===== src/rtl/sd_card_cmd_responder.sv =====
// Card-side SD CMD line endpoint: receives 48-bit command tokens, checks
// framing and CRC7, hands index/argument to card logic, then serialises the
// short (48-bit) or long (136-bit) response back onto the line.
//
// state      | meaning
// -----------+-----------------------------------------------------------
// S_IDLE     | line released, waiting for a start bit
// S_RX       | shifting in command bits 46..0, CRC check on bit 0
// S_WAIT_RSP | command accepted, waiting up to NCR_MAX cycles for rsp_valid
// S_GAP      | driving the line high until the minimum Ncr gap has elapsed
// S_TX       | shifting the response out MSB first, CRC7 appended
// S_HOLD     | one cycle driving high after the end bit, release next
module sd_card_cmd_responder #(
  parameter int NCR_MIN = 2,
  parameter int NCR_MAX = 64
) (
  input  logic         clock,
  input  logic         reset,
  input  logic         cmd_pin_in,
  output logic         cmd_pin_out,
  output logic         cmd_oe,
  output logic         cmd_valid,
  output logic [5:0]   cmd_index,
  output logic [31:0]  cmd_arg,
  output logic         cmd_crc_err,
  input  logic         rsp_valid,
  input  logic [1:0]   rsp_kind,
  input  logic [5:0]   rsp_index,
  input  logic [31:0]  rsp_status,
  input  logic [119:0] rsp_long,
  output logic         rsp_ack,
  output logic         busy
);

  // The Ncr timer counts down from NCR_MAX-1 on the cycle after the command
  // end bit, so a value of NCR_MAX-k means k cycles have elapsed. It
  // saturates at zero, which keeps the gap compare valid for late responses.
  localparam int TW = $clog2(NCR_MAX + 1);
  localparam logic [TW-1:0] TMR_LOAD = TW'(NCR_MAX - 1);
  localparam logic [TW-1:0] GAP_DONE = TW'(NCR_MAX - NCR_MIN);

  typedef enum logic [2:0] {
    S_IDLE,
    S_RX,
    S_WAIT_RSP,
    S_GAP,
    S_TX,
    S_HOLD
  } state_t;

  state_t         state;
  logic [5:0]     rx_cnt;
  logic [44:0]    rx_sr;
  logic [6:0]     crc;
  logic [TW-1:0]  tmr;
  logic [126:0]   tx_sr;
  logic [7:0]     tx_cnt;
  logic           tx_long;

  // One CRC7 step (x^7 + x^3 + 1), data MSB first.
  function automatic logic [6:0] crc7_next(input logic [6:0] c, input logic b);
    logic fb;
    fb = c[6] ^ b;
    return {c[5:0], 1'b0} ^ {3'b000, fb, 2'b00, fb};
  endfunction

  // Whole controller: receive, check, wait, gap, transmit, hold.
  always_ff @(posedge clock) begin
    if (reset) begin
      state       <= S_IDLE;
      rx_cnt      <= '0;
      rx_sr       <= '0;
      crc         <= '0;
      tmr         <= '0;
      tx_sr       <= '0;
      tx_cnt      <= '0;
      tx_long     <= 1'b0;
      cmd_pin_out <= 1'b1;
      cmd_oe      <= 1'b0;
      cmd_valid   <= 1'b0;
      cmd_crc_err <= 1'b0;
      cmd_index   <= '0;
      cmd_arg     <= '0;
      rsp_ack     <= 1'b0;
      busy        <= 1'b0;
    end else begin
      cmd_valid   <= 1'b0;
      cmd_crc_err <= 1'b0;
      rsp_ack     <= 1'b0;
      case (state)
        S_IDLE: begin
          // Start bit is a zero and leaves the zero-initialised CRC unchanged.
          if (!cmd_pin_in) begin
            state  <= S_RX;
            rx_cnt <= 6'd46;
            crc    <= '0;
            busy   <= 1'b1;
          end
        end

        S_RX: begin
          rx_cnt <= rx_cnt - 6'd1;
          if (rx_cnt == 6'd46) begin
            // Transmission bit 0 means another card's response: drop silently.
            if (!cmd_pin_in) begin
              state <= S_IDLE;
              busy  <= 1'b0;
            end else begin
              crc <= crc7_next(crc, 1'b1);
            end
          end else if (rx_cnt != 6'd0) begin
            rx_sr <= {rx_sr[43:0], cmd_pin_in};
            if (rx_cnt >= 6'd8) begin
              crc <= crc7_next(crc, cmd_pin_in);
            end
          end else begin
            if (cmd_pin_in && (rx_sr[6:0] == crc)) begin
              cmd_index <= rx_sr[44:39];
              cmd_arg   <= rx_sr[38:7];
              cmd_valid <= 1'b1;
              tmr       <= TMR_LOAD;
              state     <= S_WAIT_RSP;
            end else begin
              cmd_crc_err <= 1'b1;
              state       <= S_IDLE;
              busy        <= 1'b0;
            end
          end
        end

        S_WAIT_RSP: begin
          if (tmr != '0) tmr <= tmr - 1'b1;
          if (rsp_valid) begin
            rsp_ack <= 1'b1;
            case (rsp_kind)
              2'b01: begin
                tx_sr       <= {1'b0, rsp_index, rsp_status, 88'd0};
                tx_cnt      <= 8'd47;
                tx_long     <= 1'b0;
                cmd_oe      <= 1'b1;
                cmd_pin_out <= 1'b1;
                state       <= S_GAP;
              end
              2'b10: begin
                tx_sr       <= {1'b0, 6'h3f, rsp_long};
                tx_cnt      <= 8'd135;
                tx_long     <= 1'b1;
                cmd_oe      <= 1'b1;
                cmd_pin_out <= 1'b1;
                state       <= S_GAP;
              end
              default: begin
                state <= S_IDLE;
                busy  <= 1'b0;
              end
            endcase
          end else if (tmr == '0) begin
            state <= S_IDLE;
            busy  <= 1'b0;
          end
        end

        S_GAP: begin
          if (tmr != '0) tmr <= tmr - 1'b1;
          // Leaving the gap drives the start bit; the CRC of a leading zero is zero.
          if (tmr < GAP_DONE) begin
            cmd_pin_out <= 1'b0;
            crc         <= '0;
            state       <= S_TX;
          end
        end

        S_TX: begin
          // tx_cnt = bits still to send after the start bit; 0 is the hold cycle.
          if (tx_cnt > 8'd8) begin
            cmd_pin_out <= tx_sr[126];
            tx_sr       <= {tx_sr[125:0], 1'b0};
            // Long responses exclude the 0/111111 header from the CRC.
            if (!tx_long || (tx_cnt <= 8'd128)) begin
              crc <= crc7_next(crc, tx_sr[126]);
            end
            tx_cnt <= tx_cnt - 8'd1;
          end else if (tx_cnt > 8'd1) begin
            cmd_pin_out <= crc[6];
            crc         <= {crc[5:0], 1'b0};
            tx_cnt      <= tx_cnt - 8'd1;
          end else if (tx_cnt == 8'd1) begin
            cmd_pin_out <= 1'b1;
            tx_cnt      <= 8'd0;
          end else begin
            cmd_pin_out <= 1'b1;
            state       <= S_HOLD;
          end
        end

        S_HOLD: begin
          cmd_oe      <= 1'b0;
          cmd_pin_out <= 1'b1;
          busy        <= 1'b0;
          state       <= S_IDLE;
        end

        default: begin
          state <= S_IDLE;
          busy  <= 1'b0;
        end
      endcase
    end
  end

endmodule

===== config.mk =====
export PLATFORM = ihp-sg13g2
export DESIGN_NAME = sd_card_cmd_responder
export DESIGN_NICKNAME = d
export VERILOG_FILES = /design/src/rtl/sd_card_cmd_responder.sv
export SDC_FILE = /design/constraint.sdc
export NUM_CORES = 1
export LEC_CHECK = 0
export ABC_AREA = 0
export BUFFER_PORTS_ARGS = -buffer_cell sg13g2_buf_4
export CAP_MARGIN = 10
export CELL_PAD_IN_SITES_DETAIL_PLACEMENT = 2
export CELL_PAD_IN_SITES_GLOBAL_PLACEMENT = 2
export CORE_ASPECT_RATIO = 1.4
export CORE_UTILIZATION = 27
export DETAILED_ROUTE_END_ITERATION = 7
export PLACE_DENSITY_LB_ADDON = 0.2
export SKIP_CTS_REPAIR_TIMING = 1
export SYNTH_ARGS = -nofsm -noshare
export SYNTH_HDL_FRONTEND = slang
export SYNTH_SLANG_ARGS = --single-unit

===== constraint.sdc =====
create_clock -name clock -period 4.1 [get_ports clock]
set_clock_uncertainty 0.1 [all_clocks]
set_input_delay 0.205 -clock clock [delete_from_list [all_inputs] [get_ports clock]]
set_output_delay 0.205 -clock clock [all_outputs]
set_load 0.01 [all_outputs]

Word level (Yosys, flattened, before mapping)
Cells that the tools add are included.
{"block": "totals", "ff_bits": 248, "out_inout_bits": 44, "word_cells": 160}
{"block": "classes", "addsub": 3, "order_cmp": 5, "eq_ne": 34, "mux": 60, "bitwise": 11, "reduce_logical": 31}
{"cell": "127-bit case mux with 2 select lines", "n": 2}
{"cell": "127-bit two-way mux", "n": 2}
{"cell": "7-bit two-way mux", "n": 13}
{"cell": "3-bit != test (second input constant)", "n": 11}
{"cell": "8-bit two-way mux", "n": 4}
{"cell": "8-bit case mux with 2 select lines", "n": 2}
{"cell": "3-bit two-way mux", "n": 10}
{"cell": "7-bit case mux with 4 select lines", "n": 1}
{"cell": "2-bit != test (second input constant)", "n": 11}
{"cell": "7-bit by 4-bit bitwise XOR with 7-bit output", "n": 3}
{"cell": "1-bit two-way mux", "n": 16}
{"cell": "4-bit AND reduction", "n": 4}
{"cell": "8-bit AND reduction", "n": 2}
{"cell": "3-bit case mux with 5 select lines", "n": 1}
{"cell": "7-bit case mux with 2 select lines", "n": 1}
{"cell": "6-bit case mux with 2 select lines", "n": 1}
{"cell": "2-bit nonzero test", "n": 5}
{"cell": "3-bit AND reduction", "n": 3}
{"cell": "8-bit by 1-bit == test with 1-bit output (second input constant)", "n": 1}
{"cell": "8-bit by 1-bit > comparator with 1-bit output (second input constant)", "n": 1}
{"cell": "8-bit by 4-bit > comparator with 1-bit output (second input constant)", "n": 1}
{"cell": "8-bit <= comparator (second input constant)", "n": 1}
{"cell": "1-bit case mux with 4 select lines", "n": 2}
{"cell": "4-bit nonzero test", "n": 2}
{"cell": "other kinds (31)", "n": 44}

Logic depth before layout (Yosys ltp)
Gate-level depths: netlist (run 1).
{"block": "logic_depth", "depth_word": 6, "ltp_mapped": 11, "mapped_depth_nobuf": 6}

Worst setup path after synthesis (run 1)
OpenSTA, ideal clock, no wires.
{"block": "synth_path", "kind": "reg2reg", "start": "register tx_cnt[0]", "end": "register tx_sr[10]", "setup_ps": 124, "arrival_time_ps": 1171, "t_required_ps": 3876, "setup_slack_ps": 2706, "path_stages_with_launch": 12, "synth_period_minus_slack_ps": 1394, "cell_sequence": "dfrbpq_1 buf_16 or3_2 buf_2 a21o_1 a21oi_1 buf_2 buf_8 buf_8 a21oi_1 a21oi_1 nor2_1"}
{"block": "synth_via", "elab_chain_len": 3}
{"item": "start, declared", "line": "57", "source": "logic [7:0] tx_cnt;"}
{"item": "start signal, assigned", "line": "182", "source": "tx_cnt <= tx_cnt - 8'd1;"}
{"item": "start signal, assigned", "line": "186", "source": "tx_cnt <= tx_cnt - 8'd1;"}
{"item": "8-bit by 4-bit > comparator with 1-bit output", "line": "175", "source": "if (tx_cnt > 8'd8) begin"}
{"item": "2-bit != test (no source line)"}
{"item": "4-bit AND reduction (no source line)"}
{"item": "end signal, assigned", "line": "137", "source": "tx_sr <= {1'b0, rsp_index, rsp_status, 88'd0};"}
{"item": "end signal, assigned", "line": "145", "source": "tx_sr <= {1'b0, 6'h3f, rsp_long};"}
{"item": "end signal, assigned", "line": "177", "source": "tx_sr <= {tx_sr[125:0], 1'b0};"}
{"item": "end, declared", "line": "56", "source": "logic [126:0] tx_sr;"}
Every way passes these cells.
A chain may end at the register's enable or synchronous reset.

Worst setup path after layout (run 1)
{"block": "layout_path", "start": "register state[1]", "end": "register tx_sr[82]"}
{"block": "layout_via", "elab_chain_len": 3}
{"item": "start, declared", "line": "51", "source": "state_t state;"}
{"item": "start signal, assigned", "line": "70", "source": "state <= S_IDLE;"}
{"item": "start signal, assigned", "line": "94", "source": "state <= S_RX;"}
{"item": "start signal, assigned", "line": "106", "source": "state <= S_IDLE;"}
{"item": "3-bit by 2-bit == test with 1-bit output / 3-bit == test (equally long branches)", "line": "90", "source": "case (state)"}
{"item": "3-bit != test (no source line) (tied with other cells)"}
{"item": "4-bit AND reduction (no source line)"}
Several ways; a longest one is shown, not always the timed one.

==> results of run 1 <==
[layout by cell type, fill, tap and decap left out, drive strengths merged, types with 4 or more instances in the layout]
cell	netlist	final
buf	139	422
nand2	384	384
a21oi	364	364
dfrbpq	248	248
tiehi	1	248
nor2	129	129
nand3	97	97
o21ai	57	57
nor2b	35	35
nor3	29	29
inv	15	15
nand2b	13	13
xor2	10	10
nor4	10	10
nand4	9	9
and2	9	9
or2	6	6
or3	5	5
a221oi	4	4
mux2	4	4
[power by group through the flow]
stage | clock [uW] | combinational [uW] | sequential (uW)
final | 2220 | 676 | 3410
after global routing | 2380 | 764 | 3420
after CTS | 2280 | 686 | 3410
after detailed placement | 0 | 681 | 3440
after global placement | 0 | 672 | 3440
after floorplan | 0 | 485 | 3420
[kinds of logic (layout without fill, tap and decap cells)]
| group | count (synthesis) | after routing |
|---|---|---|
| and+or+nand+nor | 735 | 735 |
| AOI/OAI and AO/OA | 428 | 428 |
| DFF | 248 | 248 |
| buffers and inverters | 154 | 439 |
| xor gates and xnor gates | 10 | 10 |
| muxes | 4 | 4 |
| other | 1 | 248 |
[final cells by class]
cell class                      instances  area (sq um)
Timing Repair Buffer                  383          4309
Tie cell                              248          1800
Clock buffer                           41          1860
Sequential cell                       248         12150
Inverter                               15         81.65
Multi-Input combinational cell       1177         10240
Fill cell                            6214         58320
[path summary, 6_finish.rpt]
kind / from / to / cells after the start
worst max-delay path: state[1] / tx_sr[82] / 12
worst min-delay path: rsp_long[0] / tx_sr[0] / 3
worst max register to register: state[1] / tx_sr[82] / 12
worst min register to register: tx_sr[90] / tx_sr[90] / 2
[metal layers]
metal | GRT usage | vias up | routed length [um]
Metal1 | - | 6332 | -
Metal3 | 0.1021 | 45 | 24090
Metal4 | 0.0001135 | 0 | 261
Metal5 | 0 | - | 0
Metal2 | 0.1690 | 5019 | 31840
[per-stage QoR]
step,instances,hold WS (ps)
final,2112,48.99
after CTS,2110,-45.28
after global routing,2112,3.142
after floorplan,1827,173.1
after detailed placement,2069,182.9
after global placement,2069,182.4
[worst max-delay path, delay by kind of cell, from the launching register on]
family	cells	cell delay [ps]
flops	1	220
buf+inv	6	1240
simple gates	4	540
compound gates	2	130
[sequential cells by signal, indices dropped and copies added (netlist names)]
| register | count |
|---|---|
| cmd_index | 6 |
| cmd_crc_err | 1 |
| cmd_pin_out | 1 |
| tx_long | 1 |
| tx_sr | 127 |
| cmd_arg | 32 |
| busy | 1 |
| cmd_valid | 1 |
| state | 3 |
| tmr | 7 |
| rsp_ack | 1 |
| tx_cnt | 8 |
| crc | 7 |
| cmd_oe | 1 |
| rx_cnt | 6 |
| rx_sr | 45 |
==> out/metrics.csv, run 1 <==
stage,metric,value,unit
run_status,status,"complete, no violations",
final_layout,fin_nets,2277,
placed_design,pre_cts_slack,1702,ps
detailed_routing,wl_per_cell,26.60,um
timing,fin_crit_sh,0.5761,
power_and_ir_drop,pwr-share-clk,0.352,
clocking,cts-root-buf,buf_16,
power_and_ir_drop,p_seq_frac,0.541,
placed_design,place_area,0.02855,sq mm
yosys,synthCells,1580,
setup_path,path_class,reg2reg,
placed_design,portBuffers,207,
yosys,synthTopCellsByCount,"nand2_1, a21oi_1, dfrbpq_1, nor2_1, nand3_1",
yosys,yosys.area_share.simple,0.2470,
global_routing,grt_max_degree,9,
yosys,synth_compound_area_frac,0.1665,
floorplan,die_h,389.5,um
global_routing,overflow,0,
setup_path,start_kind,flip-flop,
timing,rsz0062_at_grt,no,
power_and_ir_drop,p_per_area,207.2,mW/mm^2
power_and_ir_drop,p_sw_frac,0.1948,
global_routing,grt_pass1_vias,12990,
final_layout,drive_gt1_frac,0.1468,
floorplan,io_pins,208,
timing,fanout_violations,0,
power_and_ir_drop,power.net_switching,1229,uW
detailed_routing,route.detailed.drc,0,
power_and_ir_drop,p_leak,3.726,uW
global_routing,antenna_found_initial,0,
final_layout,finalInstanceArea,0.03044,sq mm
power_and_ir_drop,ir_drop,3246,uV
yosys,synth_seq_cells,248,
setup_path,crit_top_cell,buf_1,
placed_design,dp_hpwl,45530,um
yosys,synth.top_cell.area_share,0.5014,
global_routing,grt_pass1_wl,89400,um
clocking,cts.clk_slew.worst_paths,30,ps
setup_path,r2r_slack,1740,ps
yosys,synthMuxAreaShare,0.003070,
detailed_routing,ant_nets,0,
yosys,ys_dominant_reg_cell,dfrbpq_1,
global_routing,grt_use_total,0.06612,
yosys,synth.most_common_cell,nand2_1,
clocking,insertion_delay,270,ps
yosys,synth_cell_types,40,
floorplan,core_area,0.08876,sq mm
setup_path,slowest_stage,buf_1,
power_and_ir_drop,intPower,5075,uW
yosys,synth-xor-area-share,0.005990,
setup_path,cp_data_required_time,4140,ps
power_and_ir_drop,combPwrFrac,0.107,
detailed_routing,dr.pass1.iters,4,
final_layout,antennaDiodeCount,0,
timing,hold_violations,0,
timing,setup_tns,0,ps
yosys,synth_area_leaders,"dfrbpq_1, a21oi_1, nand2_1, nor2_1, nand3_1",
clocking,htree_levels,3,
detailed_routing,dr_total_vias,11400,
setup_path,cp_max_fo,8,
yosys,synth_largest_area_cell,dfrbpq_1,
clocking,tritoncts,built,
detailed_routing,drt_wl_total,56190,um
job,cap_viol_max_count,0,
floorplan,die_width,288.2,um
floorplan,initial_core_util,0.2730,
setup_path,path_cells,"nand2b_2, nor2_1, buf_1, buf_1, buf_1, buf_1, buf_1, buf_1, nand2_1, a21oi_1, a21oi_1, nor2_1",
setup_path,cpPeakStageDelay,240,ps
final_layout,utilization,0.3429,
final_layout,syn2layout_area_growth,25.62,%
floorplan,num_tap_cells,0,
timing,fin_crit,2362,ps
setup_path,endpoint_kind,flip-flop,
clocking,cts_buffers,40,
detailed_routing,drt_iter0_markers,403,
yosys,seq_area_frac_synth,0.5014,
floorplan,rows,93,
timing,slew_headroom,0.8294,
timing,worst_slew_pin_slew,427.8,ps
hold_path,hold_path.class,in2reg,
yosys,synth_comb_area_leader,simple AND/OR/NAND/NOR gates,
timing,timing.final.ws_setup,1738,ps
power_and_ir_drop,power,6308,uW
timing,setup_viol,0,
floorplan,die-area,0.1122,sq mm
detailed_routing,via_per_inst,5.396,
setup_path,critPathArrivalTime,2400,ps
yosys,yosysWarnings,1,
yosys,synth_area,0.02423,sq mm
timing,fmax,0.4234,GHz
timing,slew_viol_final,0,
yosys,synth_area_per_cell,15.34,sq um
placed_design,place.gp.congestion,0.5089,
clocking,cts_buffer_depth,3,
clocking,cts.sinks,248,
Note: power is estimated with default switching activity, not from simulation.
==> run 2: changes to the inputs <==
--- a/config.mk
+++ b/config.mk
@@ -5,7 +5,7 @@
 export SDC_FILE = /design/constraint.sdc
 export NUM_CORES = 1
 export LEC_CHECK = 0
-export ABC_AREA = 0
+export ABC_AREA = 1
 export BUFFER_PORTS_ARGS = -buffer_cell sg13g2_buf_4
 export CAP_MARGIN = 10
 export CELL_PAD_IN_SITES_DETAIL_PLACEMENT = 2
==> constraint.sdc (replaced) <==
create_clock -name clock -period 1.95 [get_ports clock]
set_clock_uncertainty 0.1 [all_clocks]
set_input_delay 0.0975 -clock clock [delete_from_list [all_inputs] [get_ports clock]]
set_output_delay 0.0975 -clock clock [all_outputs]
set_load 0.01 [all_outputs]
==> run 2 against run 1 <==
Hold slack worse by 26 ps. Sequential power rose by 120%. Register-to-register slack got worse by 1500 ps. Worst setup slack worse by 1500 ps. Count of clock-buffer cells in the layout did not move. Core utilization rose by 4.0 points. Clock power is 110% higher. Flip-flop and latch count unchanged. Global-route usage up 0.51 points. Total power grew 120%. Critical path depth shrank 1. Non-clock buffer count rose by 150. Critical endpoint is now tx_sr[30].
==> out/metrics.csv, run 2 <==
stage,metric,value,unit
detailed_routing,via_per_inst,5.516,
yosys,synth_seq_cells,248,
power_and_ir_drop,pwr-share-clk,0.334,
floorplan,rows,89,
detailed_routing,wl_per_cell,29.09,um
yosys,synth.most_common_cell,dfrbpq_1,
clocking,cts.clk_slew.worst_paths,30,ps
power_and_ir_drop,ir_drop,9611,uV
power_and_ir_drop,p_leak,3.283,uW
final_layout,most-common-layout-cells,"dfrbpq_1, tiehi, a21oi_1",
placed_design,pre_cts_slack,134.8,ps
detailed_routing,route.detailed.drc,0,
timing,setup_tns,0,ps
job,cap_viol_max_count,0,
clocking,cts-root-buf,buf_16,
power_and_ir_drop,combPwrFrac,0.118,
final_layout,seqCellArea,0.01215,sq mm
clocking,tritoncts,built,
final_layout,largest_reg_flops,127,
clocking,insertion_delay,260,ps
global_routing,overflow,0,
detailed_routing,ant_nets,0,
yosys,synth_area,0.02203,sq mm
timing,fmax,0.5925,GHz
setup_path,cp_max_fo,8,
power_and_ir_drop,p_per_area,450.9,mW/mm^2
global_routing,grt_pass1_vias,11910,
global_routing,grt_pass1_wl,85310,um
yosys,synthCells,1303,
setup_path,critPathArrivalTime,1730,ps
timing,worst_slew_pin_slew,433.1,ps
setup_path,endpoint_kind,flip-flop,
floorplan,die_h,372.9,um
placed_design,dp_hpwl,44970,um
timing,slew_viol_final,0,
floorplan,core_area,0.08106,sq mm
yosys,synth_cell_types,32,
final_layout,antennaDiodeCount,0,
timing,hold_violations,0,
detailed_routing,drt_iter0_markers,313,
setup_path,cp_data_required_time,1990,ps
timing,rsz0062_at_grt,no,
final_layout,fillers,5450,
timing,setup_viol,0,
placed_design,place.gp.congestion,0.5465,
final_layout,multi_input_area,0.007907,sq mm
setup_path,path_class,in2reg,
final_layout,fin_nets,2178,
yosys,synthTopCellsByCount,"dfrbpq_1, a21oi_1, o21ai_1, inv_1, a22oi_1",
power_and_ir_drop,power.net_switching,2715,uW
yosys,synth_area_per_cell,16.90,sq um
hold_path,hold_path.class,in2reg,
detailed_routing,dr.pass1.iters,4,
clocking,htree_levels,3,
timing,timing.final.ws_setup,262.3,ps
timing,fin_crit_sh,0.8655,
floorplan,die_width,276.4,um
floorplan,io_pins,208,
final_layout,drive_gt1_frac,0.1560,
power_and_ir_drop,p_sw_frac,0.1941,
global_routing,grt_max_degree,9,
yosys,synth_area_leaders,"dfrbpq_1, a21oi_1, o21ai_1, a22oi_1, buf_8",
timing,fanout_violations,0,
final_layout,top_register,tx_sr,
clocking,cts_buffers,40,
floorplan,die-area,0.1031,sq mm
yosys,synth_largest_area_cell,dfrbpq_1,
final_layout,stdcell_count,2013,
detailed_routing,drt_wl_total,58560,um
yosys,synth.top_cell.area_share,0.5517,
power_and_ir_drop,p_seq_frac,0.548,
setup_path,start_kind,primary input,
placed_design,place_area,0.02701,sq mm
timing,fin_crit,1688,ps
clocking,cts_buffer_depth,3,
yosys,ys_dominant_reg_cell,dfrbpq_1,
power_and_ir_drop,intPower,11270,uW
run_status,status,"complete, no violations",
timing,whs,23.00,ps
yosys,seq_area_frac_synth,0.5517,
final_layout,syn2layout_area_growth,40.86,%
yosys,yosysWarnings,1,
placed_design,portBuffers,207,
floorplan,num_tap_cells,0,
final_layout,reg_top3,"tx_sr: 127 flops, rx_sr: 45 flops, cmd_arg: 32 flops",
clocking,cts.sinks,248,
placed_design,dp.cells,1840,
global_routing,antenna_found_initial,0,
global_routing,grt_use_total,0.07123,
timing,slew_headroom,0.8273,
floorplan,initial_core_util,0.2717,
final_layout,finalInstanceArea,0.03102,sq mm
detailed_routing,dr_total_vias,11100,
## run 2: cell types whose count changed in the layout (fill, tap and decap cells not counted), sizes merged, moves of 20 or more
cell / delta
dlygate4sd3: +130
nor2: -70
inv: +89
a22oi: +88
a21oi: -121
a221oi: +28
nand2: -309
o21ai: +178
nand3: -74
buf: +20
## run 2: cell families (layout without fill, tap and decap cells)
group	Yosys count	after routing	share of synthesized area
compound gates	601	601	0.2642
xor+xnor	8	8	0.005273
buf+inv	215	678	0.08923
flops	248	248	0.5517
other cells	1	248	0.0003296
simple gates	230	230	0.08923
## run 2: final timing paths
path	from	to	slack [ps]	cells past startpoint
setup / recovery	rsp_kind[0]	tx_sr[30]	260	11
hold / removal	rsp_status[23]	tx_sr[111]	20	4
setup reg to reg	state[1]	tx_sr[22]	270	9
hold reg to reg	cmd_arg[25]	cmd_arg[25]	190	2
## run 2: power by group through the flow
stage               Combinational [uW]  Clock, uW  Sequential [uW]
global placement                  1460          0             7730
detailed placement                1490          0             7730
CTS                               1500       4760             7680
floorplan                         1020          0             7650
finish                            1650       4670             7670
global route                      1860       4960             7710
## run 2: worst max-delay path: stages
cell	delay, ps
dlygate4sd3_1	360
buf_4	80
nor2b_1	170
nor2b_1	180
buf_4	150
buf_2	160
buf_1	120
buf_1	170
buf_1	110
a22oi_1	50
a21oi_1	80
## run 2: layout make-up
class / count / share of cell area
Clock buffer: 41 / 0.05995
Inverter: 104 / 0.01994
Multi-Input combinational cell: 839 / 0.2549
Sequential cell: 248 / 0.3916
Tie cell: 248 / 0.05802
Timing Repair Buffer: 533 / 0.2156
## run 2: metal layers
metal	track usage	routed length (um)
Metal2	0.1724	32340
Metal3	0.1178	25930
Metal4	0	289
Metal5	0	0
## run 2: metrics by stage
step | util | total power (uW)
final | 0.3827 | 13990
after CTS | 0.3561 | 13940
after global placement | 0.3330 | 9184
after detailed placement | 0.3331 | 9226
after floorplan | - | 8671
after global routing | 0.3827 | 14530
==> run 3: changes to the inputs <==
--- a/config.mk
+++ b/config.mk
@@ -12,6 +12,7 @@
 export CELL_PAD_IN_SITES_GLOBAL_PLACEMENT = 2
 export CORE_ASPECT_RATIO = 1.4
 export CORE_UTILIZATION = 27
+export CTS_BUF_LIST = sg13g2_buf_2
 export DETAILED_ROUTE_END_ITERATION = 7
 export PLACE_DENSITY_LB_ADDON = 0.2
 export SKIP_CTS_REPAIR_TIMING = 1
==> run 3 against run 2 <==
The flow now finishes with violations (max-fanout violations). Hold slack gained 73 ps. Count of clock-buffer cells in the layout increased by 40. Clock power is 51% lower. Maximum frequency down 8.8%. Die area unchanged. Flip-flop and latch count unchanged. Sequential power fell by 0.8%. Combinational power up 9%. Non-clock buffer count increased by 109. Worst setup slack worse by 160 ps. Critical path depth is 2 lower. First-iteration DRC count up 35%. Largest power group unchanged.
==> out/metrics.csv, run 3 (synthesis gave the netlist of run 2 again) <==
stage,metric,value,unit
final_layout,reg_top3,"tx_sr: 127 flops, rx_sr: 45 flops, cmd_arg: 32 flops",
final_layout,most-common-layout-cells,"dfrbpq_1, tiehi, dlygate4sd3_1",
placed_design,place_area,0.02701,sq mm
clocking,htree_levels,4,
global_routing,grt_use_total,0.07287,
final_layout,multi_input_area,0.007907,sq mm
setup_path,reg2reg_from,tx_cnt[1],
timing,timing.final.ws_setup,99.82,ps
final_layout,seqCellArea,0.01215,sq mm
global_routing,overflow,0,
floorplan,rows,89,
hold_path,min_path_cells,4,
power_and_ir_drop,p_leak,3.224,uW
run_status,status,"complete, but fails checks",
floorplan,die-area,0.1031,sq mm
setup_path,startpoint,tx_cnt[1],
global_routing,grt_max_degree,17,
floorplan,io_pins,208,
clocking,insertion_delay,520,ps
final_layout,syn2layout_area_growth,44.45,%
timing,hold_violations,0,
detailed_routing,wl_per_cell,29.54,um
final_layout,largest_reg_flops,127,
timing,slew_headroom,0.8361,
global_routing,grt_pass1_wl,86900,um
timing,fin_crit,1850,ps
clocking,cts_buffers,78,
floorplan,num_tap_cells,0,
clocking,cts.clk_slew.worst_paths,60,ps
placed_design,place.gp.congestion,0.5465,
floorplan,die_h,372.9,um
global_routing,antenna_found_initial,1,
detailed_routing,dr.pass1.iters,4,
setup_path,path_class,reg2reg,
final_layout,stdcell_count,2186,
clocking,cts.sinks,248,
setup_path,critPathArrivalTime,2160,ps
power_and_ir_drop,ir_drop,4431,uV
placed_design,dp.cells,1840,
setup_path,cp-endpoint,tx_cnt[6],
detailed_routing,via_per_inst,5.490,
timing,slew_viol_final,0,
detailed_routing,ant_nets,0,
timing,setup_viol,0,
global_routing,grt_pass1_vias,12130,
setup_path,rr_worst_depth,9,
detailed_routing,drt_iter0_markers,421,
floorplan,core_area,0.08106,sq mm
hold_path,hold_path.class,in2reg,
final_layout,finalInstanceArea,0.03182,sq mm
floorplan,die_width,276.4,um
detailed_routing,dr_total_vias,12000,
timing,worst_slew_pin_slew,411.0,ps
setup_path,r2r_slack,100,ps
placed_design,dp_hpwl,44970,um
detailed_routing,route.detailed.drc,0,
final_layout,drive_gt1_frac,0.1633,
clocking,cts_buffer_depth,3,
run_status,violations,max-fanout violations,
final_layout,fillers,5486,
power_and_ir_drop,p_per_area,367.1,mW/mm^2
setup_path,cp_data_required_time,2260,ps
final_layout,antennaDiodeCount,0,
clocking,tritoncts,built,
detailed_routing,drt_wl_total,64570,um
floorplan,initial_core_util,0.2717,
final_layout,fin_nets,2325,
setup_path,r2r_end,tx_cnt[6],
clocking,cts-root-buf,buf_2,
timing,fanout_violations,1,
setup_path,cp_max_fo,7,
placed_design,pre_cts_slack,134.8,ps
setup_path,endpoint_kind,flip-flop,
final_layout,top_register,tx_sr,
job,cap_viol_max_count,0,
timing,fin_crit_sh,0.9488,
placed_design,portBuffers,207,
setup_path,start_kind,flip-flop,
timing,fmax,0.5405,GHz
## run 3: cell count changes in the layout (fill, tap and decap cells not counted), sizes merged
cell	previous run	this run
buf	442	482
inv	104	128
dlygate4sd3	132	241
## run 3: cell type report
type,instances,area share
Clock buffer,81,0.02310
Clock inverter,24,0.004277
Inverter,104,0.01945
Multi-Input combinational cell,839,0.2485
Sequential cell,248,0.3819
Tie cell,248,0.05657
Timing Repair Buffer,642,0.2662
## run 3: critical path: stages (launching register included)
cell and delay [ps]:
dfrbpq_1 230, nor2_2 90, nand3_1 180, buf_1 160
inv_4 40, a21oi_2 130, nor2_2 220, nand2_1 100
a21oi_1 100, dlygate4sd3_1 390
## run 3: routing by layer
metal   vias to the layer above  global-route usage  wire length (um)
Metal3                      131              0.1207             27140
Metal4                        4           0.0004196               798
Metal1                     6288                   -                 -
Metal2                     5578              0.1756             36600
Metal5                        -                   0                26
## run 3: metrics by stage
| step | TNS, ps | hold WS [ps] | total power (uW) | util |
|---|---|---|---|---|
| 4_1_cts | 0 | -406.3 | 11440 | 0.3439 |
| 6_report | 0 | 95.98 | 11680 | 0.3925 |
| 3_3_place_gp | 0 | 175.7 | 9184 | 0.3330 |
| 5_1_grt | -33.76 | -10.63 | 12240 | 0.3925 |
| 2_1_floorplan | 0 | 102.9 | 8671 | - |
| 3_5_place_dp | 0 | 175.1 | 9226 | 0.3331 |
## run 3: worst min-delay path by stage
stage,slack (ps),from,to
4_1_cts,-410,reset,tx_cnt[6]
2_1_floorplan,100,rsp_valid,rsp_ack
5_1_grt,-10,rsp_long[8],tx_sr[8]
3_5_place_dp,180,reset,tx_cnt[5]
6_report,100,rsp_long[39],tx_sr[39]
3_3_place_gp,180,reset,tx_cnt[5]
## run 3: power by group
part / internal, uW / switching (uW)
clock: 854 / 1410
sequential: 7400 / 206
combinational: 858 / 943
